## config.mk

```make
export PLATFORM = ihp-sg13g2
export DESIGN_NAME = button_bank_fsm
export DESIGN_NICKNAME = d
export VERILOG_FILES = /design/src/rtl/button_bank_fsm.sv
export SDC_FILE = /design/constraint.sdc
export NUM_CORES = 1
export LEC_CHECK = 0
export ABC_AREA = 1
export BUFFER_PORTS_ARGS = -buffer_cell sg13g2_buf_2
export CORE_ASPECT_RATIO = 2
export CORE_MARGIN = 20
export CORE_UTILIZATION = 32
export CTS_CLUSTER_DIAMETER = 60
export DETAILED_ROUTE_END_ITERATION = 12
export SLEW_MARGIN = 20
export SYNTH_ARGS = -nofsm -noshare
export SYNTH_HDL_FRONTEND = slang
export SYNTH_SLANG_ARGS = --single-unit
```

## constraint.sdc

```tcl
create_clock -name clk -period 1.6 [get_ports clk]
set_clock_uncertainty 0.2 [all_clocks]
set_input_delay 0.16 -clock clk [delete_from_list [all_inputs] [get_ports clk]]
set_output_delay 0.16 -clock clk [all_outputs]
set_load 0.05 [all_outputs]
```

## src/rtl/button_bank_fsm.sv

```systemverilog
// Multi-channel push-button front end: debounce, press/long-press strobes
// and a per-channel level output with toggle, momentary, latch or off modes.
module button_bank_fsm #(
    parameter int CHANNELS          = 4,
    parameter int DEBOUNCE_CYCLES   = 3,
    parameter int LONG_PRESS_CYCLES = 8,
    parameter int CNT_W             = 8
) (
    input  logic                    clk,
    input  logic                    rst,
    input  logic [CHANNELS-1:0]     button,
    input  logic [2*CHANNELS-1:0]   mode,
    input  logic                    clear,
    output logic [CHANNELS-1:0]     stateful_button,
    output logic [CHANNELS-1:0]     press_pulse,
    output logic [CHANNELS-1:0]     long_press
);

    localparam logic [1:0] S_IDLE    = 2'b00;
    localparam logic [1:0] S_PRESSED = 2'b01;
    localparam logic [1:0] S_HELD    = 2'b10;

    localparam logic [1:0] M_TOGGLE = 2'b00;
    localparam logic [1:0] M_MOMENT = 2'b01;
    localparam logic [1:0] M_LATCH  = 2'b10;

    localparam logic [CNT_W-1:0] DEB_LAST = CNT_W'(DEBOUNCE_CYCLES - 1);
    localparam logic [CNT_W-1:0] HOLD_MAX = CNT_W'(LONG_PRESS_CYCLES);
    localparam logic [CNT_W-1:0] ONE      = CNT_W'(1);

    logic [CHANNELS-1:0] r_db;
    logic [CNT_W-1:0]    r_deb  [CHANNELS];
    logic [CNT_W-1:0]    r_hold [CHANNELS];

    logic [CHANNELS-1:0] w_db_nxt;
    logic [CHANNELS-1:0] w_rise;
    logic [CHANNELS-1:0] w_off;
    logic [CHANNELS-1:0] w_st_nxt;
    logic [CHANNELS-1:0] w_pp_nxt;
    logic [CHANNELS-1:0] w_lp_nxt;
    logic [CNT_W-1:0]    w_deb_nxt  [CHANNELS];
    logic [CNT_W-1:0]    w_hold_nxt [CHANNELS];
    logic [1:0]          w_md       [CHANNELS];
    logic [1:0]          w_fsm_cur  [CHANNELS];
    logic [1:0]          w_fsm_nxt  [CHANNELS];

    // Channel state is implied by the debounced level and the hold count.
    function automatic logic [1:0] f_state(input logic db,
                                           input logic [CNT_W-1:0] hold);
        if (!db)
            return S_IDLE;
        return (hold == HOLD_MAX) ? S_HELD : S_PRESSED;
    endfunction

    always_comb begin
        w_db_nxt = r_db;
        w_rise   = '0;
        w_off    = '0;
        w_st_nxt = '0;
        w_pp_nxt = '0;
        w_lp_nxt = '0;
        for (int i = 0; i < CHANNELS; i++) begin
            w_deb_nxt[i]  = '0;
            w_hold_nxt[i] = r_hold[i];
            w_md[i]       = mode[2*i +: 2];
            w_fsm_cur[i]  = f_state(r_db[i], r_hold[i]);

            if (button[i] != r_db[i]) begin
                if (r_deb[i] == DEB_LAST)
                    w_db_nxt[i] = ~r_db[i];
                else
                    w_deb_nxt[i] = r_deb[i] + ONE;
            end

            w_rise[i] = w_db_nxt[i] & ~r_db[i];

            if (!w_db_nxt[i] || w_rise[i])
                w_hold_nxt[i] = '0;
            else if (r_hold[i] != HOLD_MAX)
                w_hold_nxt[i] = r_hold[i] + ONE;

            w_fsm_nxt[i] = f_state(w_db_nxt[i], w_hold_nxt[i]);

            w_off[i]    = (w_md[i] == 2'b11);
            w_pp_nxt[i] = w_rise[i] & ~w_off[i];
            w_lp_nxt[i] = (w_fsm_nxt[i] == S_HELD) &&
                          (w_fsm_cur[i] != S_HELD) && !w_off[i];

            case (w_md[i])
                M_TOGGLE: w_st_nxt[i] = stateful_button[i] ^ w_rise[i];
                M_MOMENT: w_st_nxt[i] = w_db_nxt[i];
                M_LATCH:  w_st_nxt[i] = stateful_button[i] | w_rise[i];
                default:  w_st_nxt[i] = 1'b0;
            endcase

            // Clear beats a coincident press; the strobe is still emitted.
            if (clear)
                w_st_nxt[i] = 1'b0;
        end
    end

    always_ff @(posedge clk) begin
        if (rst) begin
            r_db            <= '0;
            stateful_button <= '0;
            press_pulse     <= '0;
            long_press      <= '0;
            for (int i = 0; i < CHANNELS; i++) begin
                r_deb[i]  <= '0;
                r_hold[i] <= '0;
            end
        end else begin
            r_db            <= w_db_nxt;
            stateful_button <= w_st_nxt;
            press_pulse     <= w_pp_nxt;
            long_press      <= w_lp_nxt;
            for (int i = 0; i < CHANNELS; i++) begin
                r_deb[i]  <= w_deb_nxt[i];
                r_hold[i] <= w_hold_nxt[i];
            end
        end
    end

endmodule

```

## ihp-sg13g2_excerpts/config.mk

```make
# Some lines of ihp-sg13g2/config.mk
# The design's config.mk overrides what is set with ?=.
export DONT_USE_CELLS += \
sg13g2_lgcp_1 \
sg13g2_sighold \
sg13g2_slgcp_1 \
sg13g2_dfrbp_2
export IO_PLACER_V ?= Metal2
export IO_PLACER_H ?= Metal3
export MIN_ROUTING_LAYER    ?= Metal2
export MAX_ROUTING_LAYER    ?= Metal5
```

## ihp-sg13g2_excerpts/tech.lef

```lef
# Some lines of ihp-sg13g2/lef/sg13g2_tech.lef
LAYER Metal2
  TYPE ROUTING ;
  DIRECTION VERTICAL ;
  PITCH 0.48 ;
  WIDTH 0.20 ;
END Metal2
LAYER Metal3
  TYPE ROUTING ;
  DIRECTION HORIZONTAL ;
  PITCH 0.42 ;
  WIDTH 0.20 ;
END Metal3
LAYER Metal4
  TYPE ROUTING ;
  DIRECTION VERTICAL ;
  PITCH 0.48 ;
  WIDTH 0.20 ;
END Metal4
LAYER Metal5
  TYPE ROUTING ;
  DIRECTION HORIZONTAL ;
  PITCH 0.42 ;
  WIDTH 0.20 ;
END Metal5
# Some lines of ihp-sg13g2/lef/sg13g2_stdcell.lef
SITE CoreSite
  CLASS CORE ;
  SIZE 0.48 BY 3.78 ;
END CoreSite
```

## ihp-sg13g2_excerpts/setRC.tcl

```tcl
# Some lines of ihp-sg13g2/setRC.tcl
# kohm/um and pF/um, for estimates until the routed wires are extracted.
set_layer_rc -layer Metal2 -resistance 2.53519E-03 -capacitance 1.69121E-04
set_layer_rc -layer Metal3 -resistance 1.54329E-03 -capacitance 1.82832E-04
set_layer_rc -layer Metal4 -resistance 6.31424E-04 -capacitance 1.66454E-04
set_layer_rc -layer Metal5 -resistance 6.84051E-04 -capacitance 8.57431E-05
set_wire_rc -signal -resistance 2.07259E-03 -capacitance 1.73072E-04
set_wire_rc -clock -resistance 2.48603E-03 -capacitance 1.44812E-04
```

## ihp-sg13g2_excerpts/cells.lib

```liberty
/* Excerpt of the cell library that the flow read, with its values unchanged. Cells: for some kinds
   of gate, the type with the most instances after synthesis (run 1). It also covers part of the
   worst setup path after synthesis (run 1). Delay tables are given for some arcs of that path.
   Other cells, attributes and tables are omitted. */
/* ihp-sg13g2/lib/sg13g2_stdcell_typ_1p20V_25C.lib */
library (sg13g2_stdcell_typ_1p20V_25C) {
  delay_model : table_lookup;
  capacitive_load_unit (1,pf);
  leakage_power_unit : "1pW";
  time_unit : "1ns";
  voltage_unit : "1V";
  nom_temperature : 25;
  nom_voltage : 1.2;
  operating_conditions (sg13g2_stdcell_typ_1p20V_25C) {
    process : 1;
    temperature : 25;
    voltage : 1.2;
  }
  lu_table_template (TIMING_DELAY_7x7ds1) {
    variable_1 : input_net_transition;
    variable_2 : total_output_net_capacitance;
  }
  cell (sg13g2_dfrbpq_1) {
    area : 48.9888;
    cell_leakage_power : 510.516;
    pin (Q) {
      direction : "output";
      function : "IQ";
      timing () {
        related_pin : "CLK";
        timing_sense : non_unate;
        timing_type : rising_edge;
        cell_rise (TIMING_DELAY_7x7ds1) {
          index_1 ("0.0186, 0.0966, 0.174, 0.3294, 0.6408, 1.263, 2.5074");
          index_2 ("0.001, 0.0234, 0.039, 0.0648, 0.108, 0.18, 0.3");
          values ( \
            "0.156312, 0.221556, 0.264872, 0.336742, 0.456284, 0.655461, 0.98727", \
            "0.193883, 0.259702, 0.303134, 0.374646, 0.494267, 0.693571, 1.02603", \
            "0.219552, 0.28525, 0.328671, 0.400172, 0.519756, 0.718981, 1.05283", \
            "0.258003, 0.323679, 0.367198, 0.438686, 0.558207, 0.75734, 1.0894", \
            "0.313349, 0.378983, 0.422406, 0.494019, 0.613563, 0.812697, 1.14462", \
            "0.389671, 0.455303, 0.498808, 0.570266, 0.689911, 0.889149, 1.22102", \
            "0.492522, 0.55849, 0.601935, 0.673454, 0.793027, 0.992345, 1.32417" \
          );
        }
      }
    }
    pin (CLK) {
      direction : "input";
      capacitance : 0.00276968;
      rise_capacitance : 0.00296935;
      fall_capacitance : 0.00253673;
    }
    pin (D) {
      direction : "input";
      capacitance : 0.00141962;
      rise_capacitance : 0.00140953;
      fall_capacitance : 0.00142972;
    }
    pin (RESET_B) {
      direction : "input";
      capacitance : 0.00508666;
      rise_capacitance : 0.00509659;
      fall_capacitance : 0.00507838;
    }
    ff (IQ,IQN) {
      clear : "RESET_B'";
      clocked_on : "CLK";
      next_state : "D";
    }
  }
  cell (sg13g2_nand2_1) {
    area : 7.2576;
    cell_leakage_power : 81.2456;
    pin (Y) {
      direction : "output";
      function : "!(A*B)";
    }
    pin (A) {
      direction : "input";
      capacitance : 0.00288593;
      rise_capacitance : 0.00292764;
      fall_capacitance : 0.00284422;
    }
    pin (B) {
      direction : "input";
      capacitance : 0.00297812;
      rise_capacitance : 0.00309603;
      fall_capacitance : 0.0028602;
    }
  }
  cell (sg13g2_nand3_1) {
    area : 9.072;
    pin (Y) {
      direction : "output";
      function : "!(A*B*C)";
      timing () {
        related_pin : "A";
        timing_sense : negative_unate;
        timing_type : combinational;
        cell_fall (TIMING_DELAY_7x7ds1) {
          index_1 ("0.0186, 0.0966, 0.174, 0.3294, 0.6408, 1.263, 2.5074");
          index_2 ("0.001, 0.0234, 0.039, 0.0648, 0.108, 0.18, 0.3");
          values ( \
            "0.0439296, 0.180243, 0.273306, 0.426913, 0.684112, 1.11264, 1.82685", \
            "0.0694206, 0.217081, 0.310674, 0.464647, 0.722055, 1.15111, 1.86538", \
            "0.0856332, 0.252329, 0.347774, 0.502035, 0.759518, 1.18809, 1.90242", \
            "0.108146, 0.311207, 0.416124, 0.575859, 0.834069, 1.2623, 1.97746", \
            "0.140848, 0.401689, 0.527262, 0.708536, 0.98259, 1.41476, 2.12781", \
            "0.187646, 0.531913, 0.692326, 0.915855, 1.23504, 1.70455, 2.43509", \
            "0.254861, 0.712685, 0.926169, 1.21319, 1.61689, 2.17871, 2.99382" \
          );
        }
      }
    }
    pin (A) {
      direction : "input";
      capacitance : 0.00287977;
      rise_capacitance : 0.00291574;
      fall_capacitance : 0.0028438;
    }
    pin (B) {
      direction : "input";
      capacitance : 0.00300949;
      rise_capacitance : 0.00311491;
      fall_capacitance : 0.00290407;
    }
    pin (C) {
      direction : "input";
      capacitance : 0.00297917;
      rise_capacitance : 0.00310025;
      fall_capacitance : 0.00285809;
    }
  }
  cell (sg13g2_nor2_1) {
    area : 7.2576;
    cell_leakage_power : 82.9235;
    pin (Y) {
      direction : "output";
      function : "!(A+B)";
    }
    pin (A) {
      direction : "input";
      capacitance : 0.00304068;
      rise_capacitance : 0.00301218;
      fall_capacitance : 0.00306918;
    }
    pin (B) {
      direction : "input";
      capacitance : 0.00291906;
      rise_capacitance : 0.00299277;
      fall_capacitance : 0.00284534;
    }
  }
  cell (sg13g2_nor2b_2) {
    area : 12.7008;
    pin (Y) {
      direction : "output";
      function : "!(A+!B_N)";
      timing () {
        related_pin : "A";
        timing_sense : negative_unate;
        timing_type : combinational;
        cell_rise (TIMING_DELAY_7x7ds1) {
          index_1 ("0.0186, 0.0966, 0.174, 0.3294, 0.6408, 1.263, 2.5074");
          index_2 ("0.001, 0.0468, 0.078, 0.1296, 0.216, 0.36, 0.6");
          values ( \
            "0.0307219, 0.166918, 0.257092, 0.405377, 0.653767, 1.06762, 1.75655", \
            "0.0513053, 0.202243, 0.292557, 0.441398, 0.690123, 1.10406, 1.79484", \
            "0.0617032, 0.235822, 0.327424, 0.476224, 0.724669, 1.13937, 1.82792", \
            "0.0761514, 0.293664, 0.394833, 0.548381, 0.797729, 1.21153, 1.90119", \
            "0.0947806, 0.380969, 0.505954, 0.681406, 0.944173, 1.36145, 2.05083", \
            "0.118572, 0.500238, 0.662401, 0.883606, 1.19224, 1.64553, 2.34493", \
            "0.148311, 0.654464, 0.874507, 1.16672, 1.56439, 2.11179, 2.89584" \
          );
        }
      }
    }
    pin (A) {
      direction : "input";
      capacitance : 0.00567165;
      rise_capacitance : 0.00582798;
      fall_capacitance : 0.00551533;
    }
    pin (B_N) {
      direction : "input";
      capacitance : 0.00268047;
      rise_capacitance : 0.00272502;
      fall_capacitance : 0.00263592;
    }
  }
}
```

# --- The excerpt's cells in the synthesized netlist (run 1) ---
synth_cells_by_type:
  columns: ["lib_cell", "count", "total_area_um2"]
  rows:
  - ["nor2_1", 114, 827.4]
  - ["dfrbpq_1", 80, 3919.1]
  - ["nand2_1", 66, 479.0]
  - ["nand3_1", 33, 299.4]
  - ["nor2b_2", 7, 88.9]
  - ["other types (20)", 211, 1834.4]
  - ["total", 511, 7448.1]

# --- Cell delays on the worst setup path before layout (run 1) ---
# No wires, ideal clock.
synth_launch:
  path_kind: "register to register"
  launch_clk_at_ns: 0.0000
synth_arcs:
  columns: ["lib_cell", "pins", "edges", "input_transition_ns", "fanout", "load_pF", "arc_delay_ns", "out_arrival_ns"]
  rows:
  - ["dfrbpq_1", "CLK->Q", "rise->rise", 0.0000, 4, 0.0141, 0.1853, 0.1853]
  - ["nand2_2", "A->Y", "rise->fall", 0.0673, 3, 0.0135, 0.0718, 0.2571]
  - ["nor2b_2", "A->Y", "fall->rise", 0.0595, 2, 0.0058, 0.0567, 0.3138]
  - ["nand3_1", "A->Y", "rise->fall", 0.0496, 3, 0.0112, 0.1179, 0.4317]
  - ["nor2_2", "B->Y", "fall->rise", 0.1178, 5, 0.0154, 0.1101, 0.5418]
  - ["nand3_1", "A->Y", "rise->fall", 0.0950, 1, 0.0055, 0.0983, 0.6401]
  - ["nand2_2", "B->Y", "fall->rise", 0.0811, 2, 0.0087, 0.0576, 0.6977]
  - ["nor2_2", "B->Y", "rise->fall", 0.0427, 1, 0.0058, 0.0328, 0.7306]
  - ["nor3_2", "B->Y", "fall->rise", 0.0298, 1, 0.0014, 0.0700, 0.8006]
synth_path_end:
  t_arrival_ns: 0.8006
  required_time_ns: 1.2730
  path_slack_ns: 0.4723

==> results of run 1 <==
==> placed cells by master, fill, tap and decap left out <==
cell type        n
nor2b_1         22
nor2_1         113
xor2_1           2
inv_1           56
and2_1           9
nor2b_2          7
inv_2            1
nand3_1         33
nand2b_1         5
dfrbpq_1        80
nand3b_1         2
nand2_2         10
xnor2_1          9
nor3_1          43
nand4_1          3
o21ai_1         15
buf_8            1
tiehi           80
buf_2           27
buf_16          16
a21oi_1         11
or2_2            1
buf_1           13
nor3_2           3
dlygate4sd3_1   20
nand2_1         66
nor2_2          12
a21o_1           1
==> routing by layer <==
metal   part of all wire (%)  up-vias
Metal2                    60     1465
Metal4                   1.5        0
Metal5                     0        -
Metal3                    38       39
Metal1                     -     1905
==> stage by stage <==
step	setup slack, ns	area (µm²)	hold WS [ns]	power [mW]	util (%)
3_5_place_dp	0.2939	8245	0.07935	2.913	36.22
5_1_grt	-0.06209	9397	0.02902	5.195	41.29
6_report	0.03066	9397	-0.005569	5.050	41.29
2_1_floorplan	0.4723	8021	0.05564	2.868	-
3_3_place_gp	0.3392	8245	0.07088	2.911	36.22
4_1_cts	0.01174	9337	0.0003597	5.094	41.02
==> cells in the mapped netlist <==
master,number,area (µm²)
nor2b_1,22,199.6
xor2_1,2,29.03
nand2_1,66,479.0
a21o_1,1,12.70
nor3_2,1,16.33
nand3b_1,2,25.40
nor2_1,114,827.4
tiehi,1,7.258
nand3_1,33,299.4
nand2b_1,5,45.36
buf_1,4,29.03
buf_4,2,29.03
nor3_1,45,408.2
or2_2,1,10.89
a21oi_1,11,99.79
inv_2,1,7.258
nand2_2,10,108.9
nor2b_2,7,88.91
and2_1,9,81.65
nand4_1,3,32.66
dfrbpq_1,80,3919
inv_1,56,304.8
nor2_2,11,119.8
o21ai_1,15,136.1
xnor2_1,9,130.6
==> power groups by stage <==
stage / clock network (mW) / logic [mW] / registers (mW)
floorplan: 0 / 0.0911 / 2.78
global placement: 0 / 0.137 / 2.77
detailed placement: 0 / 0.138 / 2.77
CTS: 2.18 / 0.167 / 2.75
global route: 2.25 / 0.194 / 2.75
finish: 2.13 / 0.172 / 2.75
==> worst max-delay path: cells and delay by family (launching register included) <==
kind	cells	cell delay, ns
and+or+nand+nor	7	0.60
buffers and inverters	2	0.46
DFF	1	0.19
==> worst paths after layout <==
| kind | startpoint | endpoint | slack, ns |
|---|---|---|---|
| hold reg to reg | r_deb[0][0] | r_deb[0][0] | 0.09 |
| hold / removal | rst | r_db[1] | -0.006 |
| setup reg to reg | r_deb[3][6] | stateful_button[3] | 0.03 |
| setup / recovery | r_deb[3][6] | stateful_button[3] | 0.03 |
==> flip-flops by register name, indices dropped and copies added (netlist names) <==
register / flops
r_deb: 32
r_hold: 32
long_press: 4
press_pulse: 4
r_db: 4
stateful_button: 4
==> layout make-up <==
cell class                 count  area [µm²]
multi-input combinational    367        3170
inverter                      57       312.1
tie                           80       580.6
clock buffer                  17       749.3
timing repair buffer          60       665.9
fill                        1427       13360
sequential                    80        3919
==> repair_timing <==
| item | 4_1_cts | 5_1_grt |
|---|---|---|
| endpoints found under the setup margin | 0 | 4 |
| hold buffers | 21 | 0 |
| hold endpoints to repair | 14 | 0 |
| gates resized for setup | 0 | 3 |
| setup buffers | 0 | 8 |
==> kinds of logic after synthesis <==
logic type | count (synthesis)
compound gates | 27
xor+xnor | 11
buf+inv | 63
flops | 80
other cells | 1
simple gates | 329
==> flow_summary_export.csv, run 1 <==
group,metric,value,unit
global_routing,grtUsagemetal4,0.09778,%
timing,drv_fanout,1,
outcome,violations,"negative hold slack, max-fanout violations",
synthesis,synth_area,7448,µm²
timing,max_freq,637.2,MHz
pwr,leakage,877.2,nW
detailed_routing,remaining_drc_errors,0,
setup_path,cp_common_cell,"nand3_1",
global_routing,grt_use_total,4.679,%
setup_path,crit_type,"register to register",
synthesis,ys_warn_count,1,
timing,hold_slack,-0.005569,ns
floorplanning,pin_count,27,
detailed_routing,drt-initial-drc-count,156,
timing,rsz0062_at_grt,"yes",
synthesis,synth-compound-area-share,3.337,%
setup_path,worst_setup_path_start_kind,"register",
floorplanning,die_x,147.9,µm
global_routing,overflow,0,
detailed_routing,wl_metal3,4648,µm
floorplanning,fp.dieH,255.8,µm
synthesis,yosysSeqAreaShare,52.62,%
clock_network,cts_buffers,17,
synthesis,synth_xor_area_share,2.144,%
synthesis,avgSynthCellArea,14.58,µm²
synthesis,muxShareOfSynthArea,0,%
synthesis,synth_comb_area_leader,"simple AND/OR/NAND/NOR gates",
placed_design,port-buffer-count,26,
global_routing,grt_busiest_layer,"Metal2",
final_layout,drive_above_1_share,11.80,%
global_routing,metal3_usage,6.397,%
timing,fin_tns_setup,0,ns
timing,layout_min_cycle_time,1.569,ns
clock_network,ctsLongestPathBuffers,2,
placed_design,hpwl,9293,µm
hold_path,whs_path_depth,3,
synthesis,syn_inst,511,
detailed_routing,vias,3409,
placed_design,place_inst,616,
pwr,irDropWorstVdd,5492,µV
timing,timing.final.crit_share,98.08,%
synthesis,ys_types,25,
global_routing,grt_pass1_vias,3359,
floorplanning,die_area,37820,µm²
global_routing,metal2_usage,13.03,%
pwr,p_int,4.300,mW
floorplanning,initial_core_util,32.72,%
synthesis,synthSimpleGateAreaFrac,36.83,%
clock_network,htree_levels,4,
outcome,status,"complete, but fails checks",
setup_path,critical-path-max-stage-delay,0.37,ns
detailed_routing,ant_nets,0,
floorplanning,rows,56,
clock_network,clk_latency,0.30,ns
pwr,p_sw,0.7494,mW
timing,finalHoldViolations,1,
clock_network,cts_tree,"done",
pwr,p_sw_share,14.84,%
final_layout,n_antenna_cell,0,
floorplanning,taps,0,
final_layout,syn_to_final_growth,26.16,%
timing,setup_viol,0,
pwr,power_frac_clock,42.1,%
setup_path,crit_fanout,3,
setup_path,rr_worst_depth,9,
final_layout,fin_nets,678,
clock_network,cts.sinks,80,
detailed_routing,avgRoutedWirePerCell,18.48,µm
setup_path,cp_slowest_cell,"dlygate4sd3_1",
pwr,seq_power_share,54.5,%
detailed_routing,firstDrtPassIters,4,
clock_network,cts_root_buf,"buf_8",
hold_path,min_path_type,"input pin to register",
clock_network,path_clk_slew,0.03,ns
timing,worst_pin_slew,0.2299,ns
global_routing,antenna_found_initial,0,
detailed_routing,vias_per_cell,5.157,
detailed_routing,metal2_length,7378,µm
pwr,pwr_density_cell,537.4,nW/µm²
timing,max_slew_margin,90.83,%
floorplanning,core_area,22760,µm²
global_routing,grt_max_degree,17,
synthesis,ys_seq_elements,80,
setup_path,cp.arrival,1.55,ns
detailed_routing,metal4_length,189,µm
setup_path,cp_data_required_time,1.58,ns
pwr,comb_power_share,3.4,%
global_routing,grt_pass1_wl,19770,µm
placed_design,place.gp.congestion,0.5008,
detailed_routing,routed_wl,12220,µm
setup_path,path_cells,"nor2_1 > nand3_1 > nor2_2 > nand3_1 > buf_1 > nand2_1 > nor2b_1 > nor3_1 > dlygate4sd3_1",
run,cap_violations,0,
timing,drv_slew,0,
final_layout,fin_cells,661,
setup_path,end_kind,"register",
Note: power is estimated with default switching activity, not from simulation.
==> run 2: changes to the inputs <==
--- a/config.mk
+++ b/config.mk
@@ -12,6 +12,7 @@
 export CORE_UTILIZATION = 32
 export CTS_CLUSTER_DIAMETER = 60
 export DETAILED_ROUTE_END_ITERATION = 12
+export REMOVE_ABC_BUFFERS = 1
 export SLEW_MARGIN = 20
 export SYNTH_ARGS = -nofsm -noshare
 export SYNTH_HDL_FRONTEND = slang
==> flow_summary_export.csv, run 2 (synthesis results as in run 1) <==
group,metric,value,unit
final_layout,fin_nets,677,
setup_path,worst_setup_path_start_kind,"input pin",
setup_path,crit_fanout,2,
setup_path,crit_end,"stateful_button[1]",
timing,timing.final.crit_share,98.77,%
detailed_routing,drt-initial-drc-count,202,
floorplanning,die_area,37820,µm²
setup_path,r2r_end,"stateful_button[0]",
placed_design,place.gp.congestion,0.4824,
pwr,pwr_density_cell,539.8,nW/µm²
setup_path,cp_common_cell,"dlygate4sd3_1",
timing,rsz0062_at_grt,"yes",
pwr,p_sw,0.7559,mW
floorplanning,taps,0,
clock_network,cts_tree,"done",
setup_path,path_buf_inv,4,
final_layout,n_antenna_cell,0,
clock_network,post_cts_resized,0,
setup_path,crit_type,"input pin to register",
setup_path,critical-path-max-stage-delay,0.39,ns
timing,worst_pin_slew,0.3333,ns
pwr,p_int,4.296,mW
detailed_routing,avgRoutedWirePerCell,18.68,µm
final_layout,final_cell_mix,"nor2_1, dfrbpq_1, tiehi, nand2_1, inv_1",
setup_path,rr_worst_depth,9,
detailed_routing,remaining_drc_errors,0,
outcome,violations,"max-fanout violations",
setup_path,end_kind,"register",
timing,max_slew_margin,86.71,%
final_layout,drive_above_1_share,11.21,%
global_routing,overflow,0,
global_routing,grt_pass1_vias,3280,
clock_network,clk_latency,0.29,ns
placed_design,dp_slack,0.2844,ns
detailed_routing,vias,3379,
timing,setup_viol,0,
setup_path,cp_slowest_cell,"dlygate4sd3_1",
setup_path,crit_cells,7,
floorplanning,pin_count,27,
floorplanning,rows,56,
clock_network,path_clk_slew,0.03,ns
pwr,p_sw_share,14.96,%
timing,layout_min_cycle_time,1.580,ns
detailed_routing,vias_per_cell,5.120,
pwr,total_power,5.053,mW
timing,final.setup.worst_slack,0.01968,ns
timing,drv_slew,0,
global_routing,grt_pass1_wl,20280,µm
floorplanning,core_area,22760,µm²
floorplanning,initial_core_util,32.72,%
detailed_routing,ant_nets,0,
setup_path,cp_data_required_time,1.57,ns
final_layout,layout_commonest_cell,"nor2_1",
final_layout,utilization,41.13,%
timing,drv_fanout,1,
clock_network,cts_buffers,17,
global_routing,grt_max_degree,17,
placed_design,place_inst,617,
hold_path,min_path_type,"input pin to register",
outcome,status,"complete, but fails checks",
setup_path,regToRegSetupSlack,0.08,ns
pwr,leakage,876.4,nW
setup_path,path_cells,"dlygate4sd3_1 > buf_2 > nand2_1 > dlygate4sd3_1 > nand3_1 > dlygate4sd3_1 > nor2_1",
setup_path,cp.arrival,1.55,ns
clock_network,htree_levels,4,
pwr,power_frac_clock,42.2,%
detailed_routing,firstDrtPassIters,4,
global_routing,antenna_found_initial,0,
detailed_routing,routed_wl,12330,µm
run,cap_violations,0,
clock_network,cts_root_buf,"buf_8",
clock_network,ctsLongestPathBuffers,2,
setup_path,critPathTopFamily,"buffers and inverters",
timing,hold_slack,0.06312,ns
pwr,irDropWorstVdd,13700,µV
timing,max_freq,632.8,MHz
pwr,seq_power_share,54.4,%
final_layout,top_regs,"r_deb x32, r_hold x32",
floorplanning,fp.dieH,255.8,µm
pwr,comb_power_share,3.4,%
placed_design,hpwl,9585,µm
clock_network,cts.sinks,80,
global_routing,grt_use_total,4.745,%
floorplanning,die_x,147.9,µm
final_layout,fin_cells,660,
setup_path,crit_start,"mode[3]",
final_layout,syn_to_final_growth,25.68,%
timing,finalHoldViolations,0,
placed_design,port-buffer-count,26,
setup_path,r2r_start,"r_deb[0][1]",
-- run 2: metrics by stage --
stage / area, µm² / TNS [ns]
final: 9360 / 0
after global routing: 9360 / -0.02982
after detailed placement: 8250 / 0
after CTS: 9310 / 0
after global placement: 8250 / 0
after floorplan: 7963 / 0
-- run 2: how the worst min path moves through the flow --
stage	startpoint	end	slack (ns)	depth (start not counted)
floorplan	rst	r_db[1]	0.01	1
global placement	r_deb[0][0]	r_deb[0][0]	0.08	1
detailed placement	r_deb[0][0]	r_deb[0][0]	0.08	1
CTS	clear	stateful_button[3]	0.06	5
global route	clear	stateful_button[3]	0.06	5
finish	clear	stateful_button[3]	0.06	5
-- run 2: what timing repair did --
| action | 4_1_cts | 5_1_grt |
|---|---|---|
| hold buffers | 19 | 0 |
| setup buffers | 0 | 7 |
| endpoints found under the setup margin | 0 | 2 |
| endpoints found under the hold margin | 18 | 0 |
-- run 2: layout make-up --
class | instances | area [µm²]
clock buffers | 17 | 749.3
fillers | 1448 | 13400
inverters | 57 | 312.1
multi-input cells | 367 | 3152
flip-flops and latches | 80 | 3919
tie cells | 80 | 580.6
repair buffers | 59 | 647.7
-- run 2: power groups by stage --
stage               combinational, mW  sequential, mW  clock [mW]
detailed placement              0.139            2.77           0
floorplan                      0.0845            2.78           0
CTS                             0.164            2.75        2.18
global placement                0.137            2.77           0
global route                    0.190            2.75        2.25
finish                          0.169            2.75        2.13
-- run 2: routing by layer --
layer / vias up / track usage (%) / part of all wire [%] / wire [µm]
Metal1: 1898 / - / - / -
Metal2: 1446 / 14.48 / 65 / 7997
Metal3: 35 / 5.593 / 34 / 4195
Metal4: 0 / 0 / 1.1 / 137
Metal5: - / 0 / 0 / 0
-- run 2: worst register-to-register path, stage by stage, from the launching register on --
cell,delay (ns)
dfrbpq_1,0.20
inv_1,0.04
nor2_1,0.05
nand2_1,0.07
nor2_2,0.11
nand3_1,0.12
o21ai_1,0.11
a21oi_1,0.05
nor3_1,0.07
dlygate4sd3_1,0.38
==> run 3: changes to the inputs <==
--- a/config.mk
+++ b/config.mk
@@ -5,7 +5,6 @@
 export SDC_FILE = /design/constraint.sdc
 export NUM_CORES = 1
 export LEC_CHECK = 0
-export ABC_AREA = 1
 export BUFFER_PORTS_ARGS = -buffer_cell sg13g2_buf_2
 export CORE_ASPECT_RATIO = 2
 export CORE_MARGIN = 20
==> flow_summary_export.csv, run 3 <==
group,metric,value,unit
synthesis,yosysSeqAreaShare,55.29,%
final_layout,syn_to_final_growth,25.77,%
global_routing,antenna_found_initial,0,
floorplanning,rows,54,
timing,worst_pin_slew,0.3322,ns
timing,timing.final.crit_share,97.57,%
floorplanning,die_x,145.2,µm
global_routing,grt_use_total,4.298,%
detailed_routing,ant_nets,0,
global_routing,metal2_usage,12.97,%
detailed_routing,drt-initial-drc-count,145,
detailed_routing,remaining_drc_errors,0,
placed_design,place.gp.congestion,0.5320,
setup_path,crit_type,"input pin to register",
synthesis,synth_area,7089,µm²
timing,fin_tns_setup,0,ns
setup_path,critical-path-max-stage-delay,0.39,ns
floorplanning,die_area,36380,µm²
outcome,status,"complete, but fails checks",
timing,rsz0062_at_grt,"no",
global_routing,grt_busiest_layer,"Metal2",
synthesis,avgSynthCellArea,18.70,µm²
setup_path,crit_fanout,3,
synthesis,synthTopCellsByArea,"dfrbpq_1, nor2_1, xor2_1",
run,cap_violations,0,
floorplanning,core_area,21360,µm²
timing,hold_slack,0.1102,ns
clock_network,htree_levels,4,
timing,drv_fanout,1,
timing,layout_min_cycle_time,1.561,ns
setup_path,cp_common_cell,"dlygate4sd3_1",
timing,final.setup.worst_slack,0.03882,ns
timing,drv_slew,0,
clock_network,cts_buffers,17,
clock_network,clk_latency,0.30,ns
synthesis,ys_seq_elements,80,
placed_design,dp_slack,0.2488,ns
setup_path,r2r_start,"r_deb[2][5]",
timing,max_freq,640.5,MHz
clock_network,post_cts_resized,0,
final_layout,top_regs,"r_deb x32, r_hold x32",
final_layout,final_cell_mix,"dfrbpq_1, tiehi, nor2_1, xor2_1, buf_2",
placed_design,hpwl,7908,µm
hold_path,min_path_type,"register to register",
outcome,violations,"max-fanout violations",
global_routing,grt_pass1_vias,2829,
setup_path,cp.arrival,1.55,ns
synthesis,synth.largest_area_cell,"dfrbpq_1",
final_layout,fin_nets,535,
floorplanning,fp.dieH,250.5,µm
detailed_routing,routed_wl,10460,µm
setup_path,cp_slowest_cell,"dlygate4sd3_1",
pwr,pwr_density_cell,561.6,nW/µm²
detailed_routing,avgRoutedWirePerCell,20.19,µm
synthesis,synthTopCellsByCount,"dfrbpq_1, nor2_1, xor2_1",
global_routing,grt_pass1_wl,17400,µm
final_layout,seqCellArea,3919,µm²
clock_network,path_clk_slew,0.03,ns
timing,finalHoldViolations,0,
hold_path,worstHoldStart,"r_hold[3][0]",
placed_design,port-buffer-count,26,
detailed_routing,firstDrtPassIters,4,
pwr,leakage,824.5,nW
setup_path,end_kind,"register",
final_layout,utilization,41.74,%
pwr,irDropWorstVdd,3517,µV
global_routing,overflow,0,
synthesis,ys.flop_type,"dfrbpq_1",
detailed_routing,vias_per_cell,5.336,
floorplanning,taps,0,
clock_network,ctsLongestPathBuffers,2,
timing,setup_viol,0,
setup_path,worst_setup_path_start_kind,"input pin",
final_layout,fillers,1290,
synthesis,synth_top_area_share,55.29,%
setup_path,crit_start,"mode[5]",
floorplanning,pin_count,27,
global_routing,metal3_usage,5.257,%
setup_path,cp_data_required_time,1.59,ns
synthesis,synth_most_common_cell,"dfrbpq_1",
clock_network,cts.sinks,80,
clock_network,cts_tree,"done",
detailed_routing,vias,2764,
final_layout,n_antenna_cell,0,
synthesis,ys_types,32,
synthesis,syn_inst,379,
final_layout,drive_above_1_share,10.81,%
global_routing,grt_max_degree,17,
synthesis,ys_warn_count,1,
floorplanning,initial_core_util,33.19,%
setup_path,path_cells,"dlygate4sd3_1 > buf_2 > and2_1 > dlygate4sd3_1 > nor3_1 > dlygate4sd3_1",
final_layout,multiInputGateArea,3028,µm²
clock_network,cts_root_buf,"buf_8",
global_routing,grtUsagemetal4,0,%
timing,max_slew_margin,86.75,%
[run 3: changes by cell type in the layout (fill, tap and decap cells not counted), moves of 16 or more]
| cell | previous run | this run |
|---|---|---|
| nor3_1 | 45 | 8 |
| xor2_1 | 2 | 35 |
| nand3_1 | 33 | 17 |
| nand2_1 | 66 | 19 |
| xnor2_1 | 9 | 25 |
| nor2_1 | 114 | 70 |
| inv_1 | 56 | 6 |
[run 3: layer usage]
layer / routed length [µm] / part of all wire [%]
Metal3: 3673 / 35
Metal5: 0 / 0
Metal4: 81 / 0.77
Metal2: 6700 / 64
[run 3: final cells by class]
type / count / share of cell area (%)
clock buffers: 17 / 8.405
flip-flops and latches: 80 / 43.96
inverters: 6 / 0.3663
tie cells: 80 / 6.512
repair buffers: 53 / 6.797
multi-input cells: 282 / 33.96
[run 3: worst max-delay path: cells and delay by family]
family                 cells  cell delay, ns
buffers and inverters      4            1.22
and+or+nand+nor            2            0.16
[run 3: power by group]
part | total, mW | internal, mW | switching [mW]
clock | 2.12 | 1.49 | 0.624
combinational | 0.142 | 0.0691 | 0.0731
sequential | 2.75 | 2.73 | 0.0148
[run 3: per-stage QoR]
step | power (mW) | cells | area [µm²]
2_1_floorplan | 2.845 | 448 | 7561
3_3_place_gp | 2.882 | 480 | 7842
3_5_place_dp | 2.884 | 480 | 7842
4_1_cts | 5.042 | 516 | 8901
5_1_grt | 5.148 | 518 | 8916
6_report | 5.007 | 518 | 8916
[run 3: final timing paths]
path                     to  slack (ns)  cells after the start
max          press_pulse[2]        0.04                      6
min            r_hold[3][0]        0.11                      1
max reg2reg         r_db[2]        0.08                      5
min reg2reg    r_hold[3][0]        0.11                      1
[run 3: kinds of logic after synthesis]
| group | synth area share (%) |
|---|---|
| muxes | 2.048 |
| AOI/OAI and AO/OA | 2.226 |
| xor gates and xnor gates | 12.29 |
| buffers and inverters | 1.894 |
| and+or+nand+nor | 26.16 |
| other | 0.1024 |
| DFF | 55.29 |
[run 3: what timing repair did]
action	4_1_cts	5_1_grt
hold buffers	19	0
setup buffers	0	2
endpoints found under the setup margin	0	1
endpoints found under the hold margin	18	0
